==> src/rtl/sw_debounce.sv <==
// sw_debounce: per-bit switch conditioner.
// Each raw bit is passed through a 2-flop synchroniser. A new level is
// accepted only after it has been seen for STABLE_CYCLES consecutive
// cycles. Every accepted change produces a one-cycle rise or fall pulse.
// Optional feature: define SW_DEBOUNCE_TOGGLE_EN to add the sw_toggle
// output. Each accepted rising edge flips the matching sw_toggle bit.
module sw_debounce #(
    parameter int WIDTH         = 8,
    parameter int STABLE_CYCLES = 16
) (
    input  logic             clk,
    input  logic             rst,
    input  logic [WIDTH-1:0] sw_raw,
    output logic [WIDTH-1:0] sw_stable,
    output logic [WIDTH-1:0] sw_rise,
    output logic [WIDTH-1:0] sw_fall,
`ifdef SW_DEBOUNCE_TOGGLE_EN
    output logic [WIDTH-1:0] sw_toggle,
`endif
    output logic             any_event
);

    localparam int CW = $clog2(STABLE_CYCLES);
    localparam logic [CW-1:0] CNT_MAX = CW'(STABLE_CYCLES - 1);
    localparam logic [CW-1:0] CNT_ZERO = {CW{1'b0}};

    // Per-bit state is the accepted level itself. A non-zero count means
    // a change is pending.
    localparam logic [0:0] STABLE_LO = 1'b0;
    localparam logic [0:0] STABLE_HI = 1'b1;

    logic [WIDTH-1:0] r_sync1;
    logic [WIDTH-1:0] r_sync2;
    logic [WIDTH-1:0] r_stable;
    logic [WIDTH-1:0] r_rise;
    logic [WIDTH-1:0] r_fall;
    logic [CW-1:0]    r_cnt     [WIDTH];
    logic [CW-1:0]    w_cnt_nxt [WIDTH];
    logic [WIDTH-1:0] w_accept;
    logic [WIDTH-1:0] w_to_hi;
    logic [WIDTH-1:0] w_to_lo;

    // Two-flop synchroniser; nothing sits between the flops.
    always_ff @(posedge clk or posedge rst) begin
        if (rst) begin
            r_sync1 <= {WIDTH{1'b0}};
            r_sync2 <= {WIDTH{1'b0}};
        end else begin
            r_sync1 <= sw_raw;
            r_sync2 <= r_sync1;
        end
    end

    // Per-bit qualification. The count restarts whenever the input matches
    // the accepted level, so bounce earns no partial credit.
    always_comb begin
        w_accept = {WIDTH{1'b0}};
        w_to_hi  = {WIDTH{1'b0}};
        w_to_lo  = {WIDTH{1'b0}};
        for (int i = 0; i < WIDTH; i++) begin
            w_cnt_nxt[i] = CNT_ZERO;
            if (r_sync2[i] == r_stable[i]) begin
                w_cnt_nxt[i] = CNT_ZERO;
            end else if (r_cnt[i] == CNT_MAX) begin
                w_accept[i]  = 1'b1;
                w_cnt_nxt[i] = CNT_ZERO;
            end else begin
                w_cnt_nxt[i] = r_cnt[i] + {{(CW-1){1'b0}}, 1'b1};
            end
            if (w_accept[i] && (r_sync2[i] == STABLE_HI)) begin
                w_to_hi[i] = 1'b1;
            end else if (w_accept[i] && (r_sync2[i] == STABLE_LO)) begin
                w_to_lo[i] = 1'b1;
            end else begin
                w_to_hi[i] = 1'b0;
                w_to_lo[i] = 1'b0;
            end
        end
    end

    // Stability counters: one per bit. The count never goes past CNT_MAX.
    always_ff @(posedge clk or posedge rst) begin
        if (rst) begin
            for (int i = 0; i < WIDTH; i++) begin
                r_cnt[i] <= CNT_ZERO;
            end
        end else begin
            for (int i = 0; i < WIDTH; i++) begin
                r_cnt[i] <= w_cnt_nxt[i];
            end
        end
    end

    // Accepted level plus the registered one-cycle edge pulses.
    always_ff @(posedge clk or posedge rst) begin
        if (rst) begin
            r_stable <= {WIDTH{1'b0}};
            r_rise   <= {WIDTH{1'b0}};
            r_fall   <= {WIDTH{1'b0}};
        end else begin
            r_stable <= r_stable ^ w_accept;
            r_rise   <= w_to_hi;
            r_fall   <= w_to_lo;
        end
    end

`ifdef SW_DEBOUNCE_TOGGLE_EN
    logic [WIDTH-1:0] r_toggle;

    // Toggle flips on the same edge that registers the rise pulse.
    always_ff @(posedge clk or posedge rst) begin
        if (rst) begin
            r_toggle <= {WIDTH{1'b0}};
        end else begin
            r_toggle <= r_toggle ^ w_to_hi;
        end
    end

    assign sw_toggle = r_toggle;
`endif

    assign sw_stable = r_stable;
    assign sw_rise   = r_rise;
    assign sw_fall   = r_fall;
    assign any_event = |(r_rise | r_fall);

endmodule

==> config.mk <==
export PLATFORM = asap7
export DESIGN_NAME = sw_debounce
export DESIGN_NICKNAME = d
export VERILOG_FILES = /design/src/rtl/sw_debounce.sv
export SDC_FILE = /design/constraint.sdc
export NUM_CORES = 1
export LEC_CHECK = 0
export ABC_AREA = 1
export BUFFER_PORTS_ARGS = -buffer_cell BUFx4_ASAP7_75t_R
export CAP_MARGIN = 20
export CORE_ASPECT_RATIO = 1.75
export CORE_UTILIZATION = 59
export CORNER = BC
export CTS_CLUSTER_DIAMETER = 10
export CTS_CLUSTER_SIZE = 8
export DETAILED_ROUTE_END_ITERATION = 16
export PLACE_DENSITY = 0.81
export SLEW_MARGIN = 20
export SYNTH_ARGS = -nofsm -noshare
export SYNTH_HDL_FRONTEND = slang
export SYNTH_SLANG_ARGS = --single-unit
==> constraint.sdc <==
# times in ps, capacitances in fF
create_clock -name clk -period 180 [get_ports clk]
set_clock_uncertainty 5 [all_clocks]
set_input_delay 27 -clock clk [delete_from_list [all_inputs] [get_ports clk]]
set_output_delay 27 -clock clk [all_outputs]
set_load 0.5 [all_outputs]
==> asap7_excerpts/config.mk <==
# From asap7/config.mk (excerpt)
# The design's config.mk overrides what is set with ?=.
export DONT_USE_CELLS          = *x1p*_ASAP7* *xp*_ASAP7*
export DONT_USE_CELLS          += SDF* ICG*
export IO_PLACER_H             ?= M4
export IO_PLACER_V             ?= M5
export MIN_ROUTING_LAYER       ?= M2
export MIN_CLK_ROUTING_LAYER   ?= M4
export MAX_ROUTING_LAYER       ?= M7
==> asap7_excerpts/tech.lef <==
# From asap7/lef/asap7_tech_1x_201209.lef (excerpt)
LAYER M2
  TYPE ROUTING ;
  DIRECTION HORIZONTAL ;
  WIDTH 0.018 ;
  PITCH 0.045 0.036 ;
END M2
LAYER M3
  TYPE ROUTING ;
  DIRECTION VERTICAL ;
  PITCH 0.036 ;
  WIDTH 0.018 ;
END M3
LAYER M4
  TYPE ROUTING ;
  DIRECTION HORIZONTAL ;
  PITCH 0.048 ;
  WIDTH 0.024 ;
END M4
LAYER M5
  TYPE ROUTING ;
  DIRECTION VERTICAL ;
  PITCH 0.048 ;
  WIDTH 0.024 ;
END M5
LAYER M6
  TYPE ROUTING ;
  DIRECTION HORIZONTAL ;
  PITCH 0.064 ;
  WIDTH 0.032 ;
END M6
LAYER M7
  TYPE ROUTING ;
  DIRECTION VERTICAL ;
  PITCH 0.064 ;
  WIDTH 0.032 ;
  TYPE ROUTING ;
  DIRECTION VERTICAL ;
END M7
# From asap7/lef/asap7sc7p5t_28_R_1x_220121a.lef (excerpt)
SITE asap7sc7p5t
  CLASS CORE ;
  SIZE 0.054 BY 0.270 ;
END asap7sc7p5t
==> asap7_excerpts/setRC.tcl <==
# From asap7/setRC.tcl (excerpt)
# Resistance in kohm and capacitance in fF, per um of wire. Final timing uses extracted values instead.
set_layer_rc -layer M2 -resistance 4.62311E-02 -capacitance 1.84542E-01
set_layer_rc -layer M3 -resistance 3.63251E-02 -capacitance 1.53955E-01
set_layer_rc -layer M4 -resistance 2.03083E-02 -capacitance 1.89434E-01
set_layer_rc -layer M5 -resistance 1.93005E-02 -capacitance 1.71593E-01
set_layer_rc -layer M6 -resistance 1.18619E-02 -capacitance 1.76146E-01
set_layer_rc -layer M7 -resistance 1.25311E-02 -capacitance 1.47030E-01
set_wire_rc -signal -resistance 3.23151E-02 -capacitance 1.73323E-01
set_wire_rc -clock -resistance 5.13971E-02 -capacitance 1.44549E-01
==> asap7_excerpts/cells.lib <==
/* An excerpt, not the whole library; the values are those that the flow read. Cells: for some kinds
   of gate, the type with the most total area after synthesis of run 1. It also covers part of the
   worst setup path after layout of run 1. Delay tables are given for some arcs of that path.
   Further tables are examples, with their first few index points only. All files have the units and
   conditions of the first. Everything else is left out. */
/* asap7/lib/NLDM/asap7sc7p5t_INVBUF_RVT_FF_nldm_220122.lib.gz */
library (asap7sc7p5t_INVBUF_RVT_FF_nldm_211120) {
  delay_model : table_lookup;
  capacitive_load_unit (1,ff);
  leakage_power_unit : "1pW";
  time_unit : "1ps";
  voltage_unit : "1V";
  nom_temperature : 0;
  nom_voltage : 0.77;
  operating_conditions (PVT_0P77V_0C) {
    process : 1;
    temperature : 0;
    voltage : 0.77;
  }
  lu_table_template (delay_template_7x7_x1) {
    variable_1 : input_net_transition;
    variable_2 : total_output_net_capacitance;
  }
  cell (BUFx4f_ASAP7_75t_R) {
    area : 0.11664;
    pin (Y) {
      direction : output;
      function : "A";
      timing () {
        related_pin : "A";
        timing_sense : positive_unate;
        timing_type : combinational;
        cell_rise (delay_template_7x7_x1) {
          index_1 ("5, 10, 20, 40, 80, 160, 320");
          index_2 ("2.88, 5.76, 11.52, 23.04, 46.08, 92.16, 184.32");
          values ( \
            "12.3425, 14.6753, 18.7598, 26.5801, 41.9685, 72.6494, 133.942", \
            "13.8758, 16.171, 20.2855, 28.1012, 43.4944, 74.1824, 135.469", \
            "16.5135, 18.815, 22.9114, 30.6994, 46.1162, 76.8044, 138.095", \
            "20.0382, 22.4149, 26.6022, 34.4183, 49.7349, 80.5234, 141.855", \
            "24.6329, 27.1057, 31.3138, 39.1636, 54.6129, 85.3131, 146.661", \
            "30.3348, 32.9988, 37.4095, 45.1597, 60.6023, 91.2461, 152.452", \
            "36.7901, 39.8875, 44.6606, 52.694, 67.7352, 98.6292, 159.502" \
          );
        }
      }
    }
    pin (A) {
      direction : input;
      capacitance : 1.08995;
      rise_capacitance : 1.08995;
      fall_capacitance : 1.08939;
    }
  }
  cell (INVx1_ASAP7_75t_R) {
    area : 0.04374;
    leakage_power () {
      value : 32.6162;
    }
    pin (Y) {
      direction : output;
      function : "!A";
    }
    pin (A) {
      direction : input;
      capacitance : 0.683716;
      rise_capacitance : 0.683678;
      fall_capacitance : 0.683716;
    }
  }
}
/* asap7/lib/NLDM/asap7sc7p5t_SIMPLE_RVT_FF_nldm_211120.lib.gz */
library (asap7sc7p5t_SIMPLE_RVT_FF_nldm_250407) {
  lu_table_template (delay_template_7x7) {
    variable_1 : input_net_transition;
    variable_2 : total_output_net_capacitance;
  }
  power_lut_template (power_template_7x7) {
    variable_1 : input_transition_time;
    variable_2 : total_output_net_capacitance;
  }
  cell (NAND2x1_ASAP7_75t_R) {
    area : 0.08748;
    cell_leakage_power : 73.0228;
    leakage_power () {
      value : 73.0228;
    }
    pin (Y) {
      direction : output;
      function : "(!A) + (!B)";
      internal_power () {
        related_pin : "B";
        rise_power (power_template_7x7) {
          index_1 ("5, 10, 20");
          index_2 ("0.72, 1.44, 2.88");
          values ( \
            "0.258992, 0.283162, 0.305277", \
            "0.236216, 0.257186, 0.281577", \
            "0.228164, 0.240709, 0.257539" \
          );
        }
      }
    }
    pin (A) {
      direction : input;
      capacitance : 1.07898;
      rise_capacitance : 1.07898;
      fall_capacitance : 1.04531;
    }
    pin (B) {
      direction : input;
      capacitance : 1.08055;
      rise_capacitance : 1.07894;
      fall_capacitance : 1.08055;
    }
  }
  cell (NOR2x1_ASAP7_75t_R) {
    area : 0.08748;
    pin (Y) {
      direction : output;
      function : "(!A * !B)";
      timing () {
        related_pin : "A";
        timing_sense : negative_unate;
        timing_type : combinational;
        cell_fall (delay_template_7x7) {
          index_1 ("5, 10, 20, 40, 80, 160, 320");
          index_2 ("0.72, 1.44, 2.88, 5.76, 11.52, 23.04, 46.08");
          values ( \
            "6.96654, 8.75091, 12.1944, 18.948, 32.341, 59.0431, 112.399", \
            "8.47459, 10.2766, 13.7406, 20.5226, 33.9263, 60.629, 113.963", \
            "10.7685, 13.0528, 16.8839, 23.7075, 37.1277, 63.8568, 117.242", \
            "13.8616, 16.8677, 21.8466, 29.9675, 43.6113, 70.3589, 123.718", \
            "18.0619, 21.9238, 28.4973, 39.1519, 55.9191, 83.3349, 136.721", \
            "23.8376, 28.8276, 37.3514, 51.4132, 73.4674, 107.691, 162.808", \
            "31.9482, 38.4618, 49.5851, 67.7862, 96.8577, 141.957, 211.3" \
          );
        }
      }
    }
    pin (A) {
      direction : input;
      capacitance : 1.08944;
      rise_capacitance : 1.05275;
      fall_capacitance : 1.08944;
    }
    pin (B) {
      direction : input;
      capacitance : 1.10419;
      rise_capacitance : 1.10419;
      fall_capacitance : 1.10223;
    }
  }
}
/* asap7/lib/NLDM/asap7sc7p5t_SEQ_RVT_FF_nldm_220123.lib */
library (asap7sc7p5t_SEQ_RVT_FF_nldm_220123) {
  power_lut_template (passive_power_template_7x1) {
    variable_1 : input_transition_time;
  }
  cell (DFFASRHQNx1_ASAP7_75t_R) {
    area : 0.37908;
    leakage_power () {
      value : 190.671;
    }
    pin (QN) {
      direction : output;
      function : "IQN";
    }
    pin (CLK) {
      direction : input;
      capacitance : 0.503152;
      rise_capacitance : 0.503152;
      fall_capacitance : 0.502958;
      internal_power () {
        when : "(!D * !RESETN * !SETN * !QN)";
        rise_power (passive_power_template_7x1) {
          index_1 ("5, 10");
          values ( \
            "0.3345, 0.32966" \
          );
        }
      }
    }
    pin (D) {
      direction : input;
      capacitance : 0.623429;
      rise_capacitance : 0.623429;
      fall_capacitance : 0.620511;
    }
    pin (RESETN) {
      direction : input;
      capacitance : 0.802909;
      rise_capacitance : 0.802909;
      fall_capacitance : 0.800303;
    }
    pin (SETN) {
      direction : input;
      capacitance : 1.16446;
      rise_capacitance : 1.16211;
      fall_capacitance : 1.16446;
    }
    ff (IQN,IQNN) {
      clear : "!SETN";
      clocked_on : "CLK";
      next_state : "!D";
      preset : "!RESETN";
    }
  }
}
# == Cells and area after synthesis of run 1, for the excerpt's cell types ==
# synth_cells_by_type
lib_cell,count,total_area_um2
DFFASRHQNx1,72,27.294
NAND2x1,49,4.287
INVx1,40,1.750
NOR2x1,20,1.750
other types (16),94,10.789
total,275,45.869

# == Cell delays on the worst setup path of the routed design of run 1 ==
# Extracted parasitics: loads include the wires, and delays are computed at the effective capacitance, not at the whole load.
# layout_path_start
path_kind,register to output
launch_clock_arrival_ps,45.0
# layout_arcs
lib_cell,arc,edge_in_out,wire_delay_in_ps,input_slew_ps,fanout,output_load_fF,arc_delay_ps,t_out_ps
DFFASRHQNx1,CLK->QN,rise->fall,0.0,14.6,2,1.94,45.4,90.4
NAND2x1,A->Y,fall->rise,0.2,22.4,1,1.10,14.1,104.7
NOR2x1,A->Y,rise->fall,0.1,14.9,1,0.75,9.7,114.4
AND2x2,A->Y,fall->fall,0.1,9.9,1,1.10,15.9,130.4
NAND2x1,A->Y,fall->rise,0.1,6.4,1,1.22,9.6,140.1
BUFx4f,A->Y,rise->rise,0.1,12.3,1,0.64,12.7,152.8
# layout_path_end
arrival_time_ps,152.9
t_required_ps,148.0
slack_ps,-4.9

==> metrics.txt, run 1 <==
status=finished, violations left; failing checks=setup timing; total power=0.9115 mW; number of global-route vias before repair=2,574; CTS tree=done; Warnings, synthesis=1; clk sinks=about 70; Slew HR=79.37%; Startpoint Class=flip-flop; initial core utilization=61.40%; Synth area leader=DFFASRHQNx1; most frequent cell on the critical path=NAND2x1; die area=118.4 um^2; residual DRC count=0; GRT overflow=0; Max Clk Rate=about 5400 MHz; Final Cycle Share=102.7%; Largest stage delay, worst path=45 ps; core area=74.71 um^2; first-pass GRT wire length=roughly 1100 um; Via density=5.204; largest cells by area after synthesis=DFFASRHQNx1 (60%), NAND2x1 (9.3%), INVx1 (3.8%); ys async rst share=between 90% and 100%; final setup vio count=1; Critical Path Sink Type=output port; final worst slack=-4.893 ps; first-pass detailed-route iteration total=3; Pleak=25.85 nW; Peak VDD IR=5478 uV; Seq/Total Area, Yosys=~60%; final core utilization=77.95%; most instantiated cells after synthesis=DFFASRHQNx1 (72), NAND2x1 (49), INVx1 (40); switch share=between 20 and 30%; fillers=~340; crit-path max FO=2; CP max-delay cell=DFFASRHQNx1; Yosys top cell area share=59.50%; internal cell power=0.6403 mW; RSZ-0062 raised after global routing=true; Via Count=about 2,600; post-route minimum period=184.9 ps; Nets=423; synth unique cells=20; CP cell instances=NAND2x1 > NOR2x1 > AND2x2 > NAND2x1 > BUFx4f; Place WS=about 42 ps; clk slew on worst S/H paths=15 ps; routed wire length per instance=1.246 um; NetSw=0.2711 mW; max-slew violations=0; Total Wirelength=624 um; final antenna-violating net count=0; CTS max path bufs=2; gr usage total=between 7 and 8%; Cell Area, Synth=between 40 and 50 um^2; Reg2Reg Setup Slack=45 ps; Die X=8.665 um; antenna cells=0; largest net degree at the start of global routing=29; Hold Fails Final Rpt=0; clock power share=41.4%; hold crit path type=input port to flip-flop; Mapped Cells=275; PD cells=roughly 16,000 mW/mm^2; syn_area_per_cell=about 0.17 um^2; Comb power frac=a little over a tenth; Clock Latency Late Sink=46 ps; total CTS buffers=9; CTS H-tree lvls=3; Main synth FF type=DFFASRHQNx1; Yosys reg bits=72; kind of critical path=flip-flop to output port; Port Buffers=34; Reg power frac=48.1%; worst path arrival time=approximately 150 ps; die height=13.66 um; clock root cell=BUFx4; Final Wtd Congestion=around 0.53; Slew @ Worst Pin=66.02 ps; Post-DP HPWL=484 um; area added between synthesis and finish=26.95%; maxcap violations=0; Worst EP required=148 ps; I/O pin count=35; most common cell in the synthesized netlist=DFFASRHQNx1; # rows=42; DRT iter0 DRCs=20; share of cells above drive strength 1=28.30%
==> cells in the final DEF, fill, tap and decap left out <==
cell type / synthesis / layout
OAI21x1: 8 / 8
AOI21x1: 8 / 8
NAND2x1: 49 / 49
XNOR2x1: 1 / 1
NOR2x2: 9 / 9
AND3x2: 1 / 1
TIEHIx1: 1 / 72
AND2x2: 16 / 16
INVx1: 40 / 39
NOR2x1: 20 / 20
BUFx2: 0 / 22
AND3x1: 7 / 7
BUFx4f: 0 / 1
BUFx3: 0 / 3
BUFx12: 0 / 1
BUFx6f: 0 / 2
DFFASRHQNx1: 72 / 72
NOR3x1: 8 / 8
INVx2: 10 / 11
BUFx4: 0 / 42
AO21x1: 1 / 1
NAND2x2: 8 / 8
OA21x2: 1 / 1
AND4x2: 1 / 1
AND4x1: 7 / 7
XOR2x1: 7 / 7
==> worst paths after layout <==
path	endpoint	start	cells past startpoint
min in group asynchronous	r_cnt[27]$_DFF_PP0_	rst	3
min	r_sync1[5]$_DFF_PP0_	sw_raw[5]	3
max reg2reg	r_cnt[13]$_DFF_PP0_	r_sync2[4]$_DFF_PP0_	3
max	any_event	sw_rise[0]$_DFF_PP0_	5
min reg2reg	r_sync2[7]$_DFF_PP0_	r_sync1[7]$_DFF_PP0_	1
max in group asynchronous	sw_fall[6]$_DFF_PP0_	rst	4
==> cells by family (layout without fill, tap and decap cells) <==
family | Yosys count | count (layout) | synth area share, %
other | 1 | 72 | 0.09536
xor gates and xnor gates | 8 | 8 | 3.051
AOI/OAI and AO/OA | 18 | 18 | 4.482
and+or+nand+nor | 126 | 126 | 27.78
buffers and inverters | 50 | 121 | 5.086
DFF | 72 | 72 | 59.50
==> critical path: cells and delay by family (launching register included) <==
kind / cells / cell delay (ps)
simple gates: 4 / 49
buf+inv: 1 / 13
flops: 1 / 45
==> metal layers <==
layer	vias up	share of wire (%)	wire length (um)	global-route usage, %
M1	1016	-	-	-
M2	1463	33	208	14.18
M3	109	56	349	15.98
M4	19	7.4	46	2.743
M5	0	2.9	18	3.220
M6	0	0	0	0
M7	-	0	0	0
==> state kept, by name, indices dropped and copies added (netlist names) <==
signal     flops
sw_stable      8
sw_fall        8
r_sync1        8
r_sync2        8
sw_rise        8
r_cnt         32
==> power by group through the flow <==
stage / clock network [mW] / registers, mW / logic, mW
after global routing: 0.400 / 0.440 / 0.101
after detailed placement: 0 / 0.448 / 0.0868
after floorplan: 0 / 0.447 / 0.0715
final: 0.378 / 0.438 / 0.0956
after CTS: 0.383 / 0.439 / 0.0950
after global placement: 0 / 0.448 / 0.0857
==> timing repair <==
action | in CTS | in global routing
setup buffers | 2 | 1
endpoints found under the hold margin | 26 | 0
setup endpoints to repair | 1 | 1
gates resized for setup | 1 | 0
hold buffers | 17 | 0
pin swaps | 13 | 9
==> layout make-up <==
cell class	instances	area (um^2)	area share, %
Inverter	50	2.347	4.031
Sequential cell	72	27.29	46.87
Multi-Input combinational cell	152	16.20	27.82
Clock buffer	15	1.516	2.604
Tie cell	72	3.149	5.408
Timing Repair Buffer	56	5.278	9.064
Tap cell	84	2.449	4.206
==> stage by stage <==
stage	hold WS (ps)	instance area (um^2)	setup TNS, ps	instances
final	2.746	58.23	-4.893	501
after global routing	0.07945	58.23	-11.11	501
after CTS	1.568	58.15	-6.764	500
after detailed placement	26.40	55.20	0	466
after global placement	25.87	55.20	0	466
after floorplan	12.03	48.97	0	346
Power figures use the tool's default switching activity.
==> run 2: changes to the inputs <==
- CTS_BUF_LIST: not set -> BUFx4_ASAP7_75t_R BUFx8_ASAP7_75t_R BUFx16f_ASAP7_75t_R
==> run 2 against run 1 <==
First-iteration DRC count is 15% lower. Die area stayed put. Total power is 0.51% lower. Highest routed layer unchanged. Worst setup slack hardly changed. Final area hardly changed. The flow still finishes with violations (setup timing). Global-route usage stayed put. Clock-buffer cell count is 1 lower. Fmax hardly changed. Cell count stayed put. Critical endpoint unchanged.
==> metrics.txt, run 2 (synthesis results as in run 1) <==
CP max-delay cell=DFFASRHQNx1; clock power share=about two fifths; final std cells w/o fill=501; largest net degree at the start of global routing=29; failing checks=setup timing; total CTS buffers=9; Final Wtd Congestion=0.5326; core area=74.71 um^2; Startpoint Class=flip-flop; hold crit path type=input port to flip-flop; Critical Path Sink Type=output port; Hold Startpoint=sw_raw[5]; Worst EP required=between 100 and 150 ps; GRT overflow=0; first-pass GRT wire length=1109 um; switch share=30.01%; Peak VDD IR=5397 uV; die area=118.4 um^2; Reg power frac=roughly 48%; Port Buffers=34; area added between synthesis and finish=26.89%; Comb power frac=a little over a tenth; Post-DP HPWL=484 um; maxcap violations=0; setup_tns=-4.937 ps; status=finished, violations left; gr usage total=7.365%; fillers=336; number of global-route vias before repair=2,579; Pleak=25.82 nW; CTS H-tree lvls=3; Hold Fails Final Rpt=0; Via density=approximately 5.2; NetSw=0.2722 mW; most frequent cell on the critical path=NAND2x1; Largest stage delay, worst path=45 ps; die height=13.66 um; crit-path max FO=2; Final Cycle Share=102.7%; max-slew violations=0; I/O pin count=35; residual DRC count=0; # rows=42; final core utilization=77.91%; DRT iter0 DRCs=17; Top reg by flops=r_cnt; Bufs and invs on worst path=1; Nets=around 420; final worst slack=-4.937 ps; CP cell instances=NAND2x1 > NOR2x1 > AND2x2 > NAND2x1 > BUFx4f; worst path arrival time=153 ps; Max Clk Rate=5407 MHz; Die X=8.665 um; R2R Path Start=r_sync2[4]$_DFF_PP0_; clk sinks=72; Via Count=2,608; kind of critical path=flip-flop to output port; RSZ-0062 raised after global routing=true; final antenna-violating net count=0; Clock Latency Late Sink=approximately 47 ps; Total Wirelength=623 um; post-route minimum period=184.9 ps; final setup vio count=1; routed wire length per instance=between 1 and 1.5 um; DP Cell Count=466; CP delay by family, top=simple AND/OR/NAND/NOR gates; Worst Hold Margin=2.728 ps; first-pass detailed-route iteration total=3; share of cells above drive strength 1=28.30%; Slew HR=79.33%; most frequent cells in the layout=DFFASRHQNx1 (72), TIEHIx1 (72), NAND2x1 (49); PD cells=~16,000 mW/mm^2; clk slew on worst S/H paths=15 ps; initial core utilization=61.40%; CTS tree=done; max reg flops=32; Slew @ Worst Pin=between 60 and 70 ps; Critical Path Start=sw_rise[0]$_DFF_PP0_; antenna cells=0; internal cell power=0.6347 mW; CTS max path bufs=2; total power=0.9069 mW; clock root cell=BUFx4
## run 2: cell count changes in the layout (fill, tap and decap cells not counted), sizes merged
cell  change
INV       +1
BUF       -1
## run 2: through the flow
step	instance area [um^2]	setup WS (ps)
6_report	58.20	-4.937
5_1_grt	58.20	-11.11
4_1_cts	58.12	-6.764
3_5_place_dp	55.20	42.15
3_3_place_gp	55.20	43.16
2_1_floorplan	48.97	18.96
## run 2: worst min-delay path, delay by kind of cell
family	cells	cell delay [ps]
buf+inv	3	40
## run 2: final cells by class
type                    count  area, um^2  area share (%)
well taps                  84       2.449           4.208
clock buffers              14       1.429           2.455
multi-input cells         152       16.20           27.83
clock inverters             1     0.05832          0.1002
inverters                  50       2.347           4.033
flip-flops and latches     72       27.29           46.89
tie cells                  72       3.149           5.411
repair buffers             56       5.278           9.068
## run 2: timing repair
item,in CTS,in global routing
setup endpoints to repair,1,1
gates resized for setup,1,0
pin swaps,13,9
setup buffers,2,1
gates cloned,0,0
endpoints found under the hold margin,26,0
hold buffers,17,0
## run 2: power by group through the flow
stage | Clock (mW) | Combinational [mW] | Sequential (mW)
4_1_cts | 0.378 | 0.0950 | 0.439
3_3_place_gp | 0 | 0.0857 | 0.448
5_1_grt | 0.394 | 0.101 | 0.440
3_5_place_dp | 0 | 0.0868 | 0.448
2_1_floorplan | 0 | 0.0715 | 0.447
6_report | 0.373 | 0.0956 | 0.438
## run 2: layer usage
layer / GRT usage (%) / wire, um
M2: 14.18 / 210
M3: 15.98 / 347
M4: 2.743 / 47
M5: 3.220 / 18
M6: 0 / 0
M7: 0 / 0
## run 2: path summary, 6_finish.rpt
| check | end | slack [ps] | depth (start not counted) |
|---|---|---|---|
| max in group asynchronous | sw_fall[6]$_DFF_PP0_ | 111 | 4 |
| worst max-delay path | any_event | -5 | 5 |
| min in group asynchronous | r_cnt[27]$_DFF_PP0_ | 5 | 3 |
| worst min register to register | r_sync2[7]$_DFF_PP0_ | 25 | 1 |
| worst max register to register | r_cnt[13]$_DFF_PP0_ | 46 | 3 |
| worst min-delay path | r_sync1[5]$_DFF_PP0_ | 3 | 3 |
==> run 3: changes to the inputs <==
- clock period: 180 -> 210 ps (I/O delays scaled with it)
==> run 3 against run 2 <==
The run now ends clean. First-iteration DRC count is 35% higher. Clock-buffer cell count down 1. Clock power down 6.2%. Final area down 0.18%. Critical endpoint unchanged. Non-clock buffer count shrank 3. Total power down 11%. Global-route usage up 0.058 points. Utilization shrank 0.14 points.
==> metrics.txt, run 3 (synthesis results as in run 1) <==
status=finished clean; Slew HR=78.01%; largest net degree at the start of global routing=36; Hold Startpoint=sw_raw[2]; Nets=420; Via density=roughly 5.1; hold crit path type=input port to flip-flop; Final Wtd Congestion=0.5380; Largest stage delay, worst path=between 40 and 50 ps; residual DRC count=0; clk sinks=72; CTS H-tree lvls=3; RR Endpoint=r_cnt[13]$_DFF_PP0_; clk slew on worst S/H paths=roughly 16 ps; first-pass detailed-route iteration total=4; die area=118.4 um^2; Pleak=25.47 nW; final setup vio count=0; Total Wirelength=641 um; final antenna-violating net count=0; initial core utilization=61.40%; R2R Path Start=r_sync2[4]$_DFF_PP0_; worst hold stages=3; routed wire length per instance=around 1.3 um; kind of critical path=flip-flop to output port; area added between synthesis and finish=26.67%; RSZ-0062 raised after global routing=false; first-pass GRT wire length=1096 um; worst path arrival time=about 160 ps; Max Clk Rate=5208 MHz; share of cells above drive strength 1=approximately 28%; internal cell power=0.5655 mW; Worst EP required=174 ps; CTS max path bufs=2; Hold Fails Final Rpt=0; crit-path max FO=2; GRT overflow=0; Clock Latency Late Sink=46 ps; max-slew violations=0; clock power share=43.4%; maxcap violations=0; switch share=29.98%; total CTS buffers=9; CP cell instances=NAND2x1 > NOR2x1 > AND2x2 > NAND2x1 > BUFx4; most frequent cells in the layout=DFFASRHQNx1 (72), TIEHIx1 (72), NAND2x1 (49); PD cells=13,900 mW/mm^2; final core utilization=77.77%; routed wl M3=363 um; Slew @ Worst Pin=just over 70 ps; I/O pin count=35; DRT iter0 DRCs=23; WHS Endpoint=r_sync1[2]$_DFF_PP0_; most frequent cell on the critical path=NAND2x1; Final Cycle Share=91.44%; final worst slack=17.97 ps; Reg power frac=between 40% and 50%; CP delay by family, top=simple AND/OR/NAND/NOR gates; # rows=42; Worst R2R Path Depth=3; Port Buffers=34; max reg flops=32; Setup Buffers After CTS=0; clock root cell=BUFx4; core area=about 75 um^2; Post-DP HPWL=494.2 um; Comb power frac=10.1%; fillers=341; Critical Path Sink Type=output port; M2 wire length=210 um; die height=13.66 um; Top reg by flops=r_cnt; CTS tree=done; number of global-route vias before repair=~2,500; Worst Hold Margin=7.205 ps; antenna cells=0; Detail Route M4 WL=roughly 47 um; setup_tns=0 ps; Reg2Reg Setup Slack=76 ps; Die X=8.665 um; Via Count=2,558; Peak VDD IR=4690 uV; post-route minimum period=192.0 ps; total power=0.8077 mW; CP max-delay cell=DFFASRHQNx1; Place WS=68.07 ps; Startpoint Class=flip-flop; Bufs and invs on worst path=1; gr usage total=approximately 7.4%; NetSw=between 0.2 and 0.25 mW
[run 3: cell types whose count changed in the layout (fill, tap and decap cells not counted)]
cell    before  now
BUFx4f       1    0
BUFx6f       2    1
BUFx8        0    3
BUFx4       47   44
BUFx3        3    1
INVx2       12   14
[run 3: timing repair]
item,CTS,global route
resized for setup,0,0
endpoints found under the hold margin,27,0
hold buffers,17,0
[run 3: metal layers]
layer | vias up | track usage [%] | share of wire [%]
M7 | - | 0 | 0
M6 | 0 | 0 | 0
M5 | 0 | 3.329 | 3.1
M4 | 18 | 2.846 | 7.3
M3 | 112 | 16.44 | 57
M2 | 1418 | 13.75 | 33
M1 | 1010 | - | -
[run 3: how the worst max path moves through the flow]
| stage | from | to | cells after the start |
|---|---|---|---|
| 5_1_grt | sw_fall[0]$_DFF_PP0_ | any_event | 5 |
| 6_report | sw_fall[4]$_DFF_PP0_ | any_event | 5 |
| 4_1_cts | sw_fall[4]$_DFF_PP0_ | any_event | 5 |
| 2_1_floorplan | rst | r_cnt[0]$_DFF_PP0_ | 1 |
| 3_3_place_gp | sw_fall[4]$_DFF_PP0_ | any_event | 5 |
| 3_5_place_dp | sw_fall[4]$_DFF_PP0_ | any_event | 5 |
[run 3: worst min-delay path, stage by stage]
cell,delay (ps)
BUFx2,11
BUFx4,17
BUFx2,13
[run 3: power by group through the flow]
stage | logic, mW | registers [mW] | clock network (mW)
3_3_place_gp | 0.0730 | 0.384 | 0
5_1_grt | 0.0858 | 0.377 | 0.368
2_1_floorplan | 0.0613 | 0.383 | 0
3_5_place_dp | 0.0738 | 0.385 | 0
6_report | 0.0816 | 0.376 | 0.350
4_1_cts | 0.0809 | 0.376 | 0.352
[run 3: final cells by class]
type	instances	area [um^2]	area share, %
inverter	50	2.347	4.040
tie	72	3.149	5.420
clock buffer	13	1.545	2.660
tap	84	2.449	4.216
sequential	72	27.29	46.98
clock inverter	3	0.1750	0.3011
multi-input combinational	152	16.20	27.88
timing repair buffer	53	4.943	8.507
[run 3: through the flow]
| step | cell area (um^2) | cells |
|---|---|---|
| 2_1_floorplan | 48.97 | 346 |
| 3_3_place_gp | 55.14 | 466 |
| 3_5_place_dp | 55.14 | 466 |
| 4_1_cts | 58.10 | 499 |
| 5_1_grt | 58.10 | 499 |
| 6_report | 58.10 | 499 |
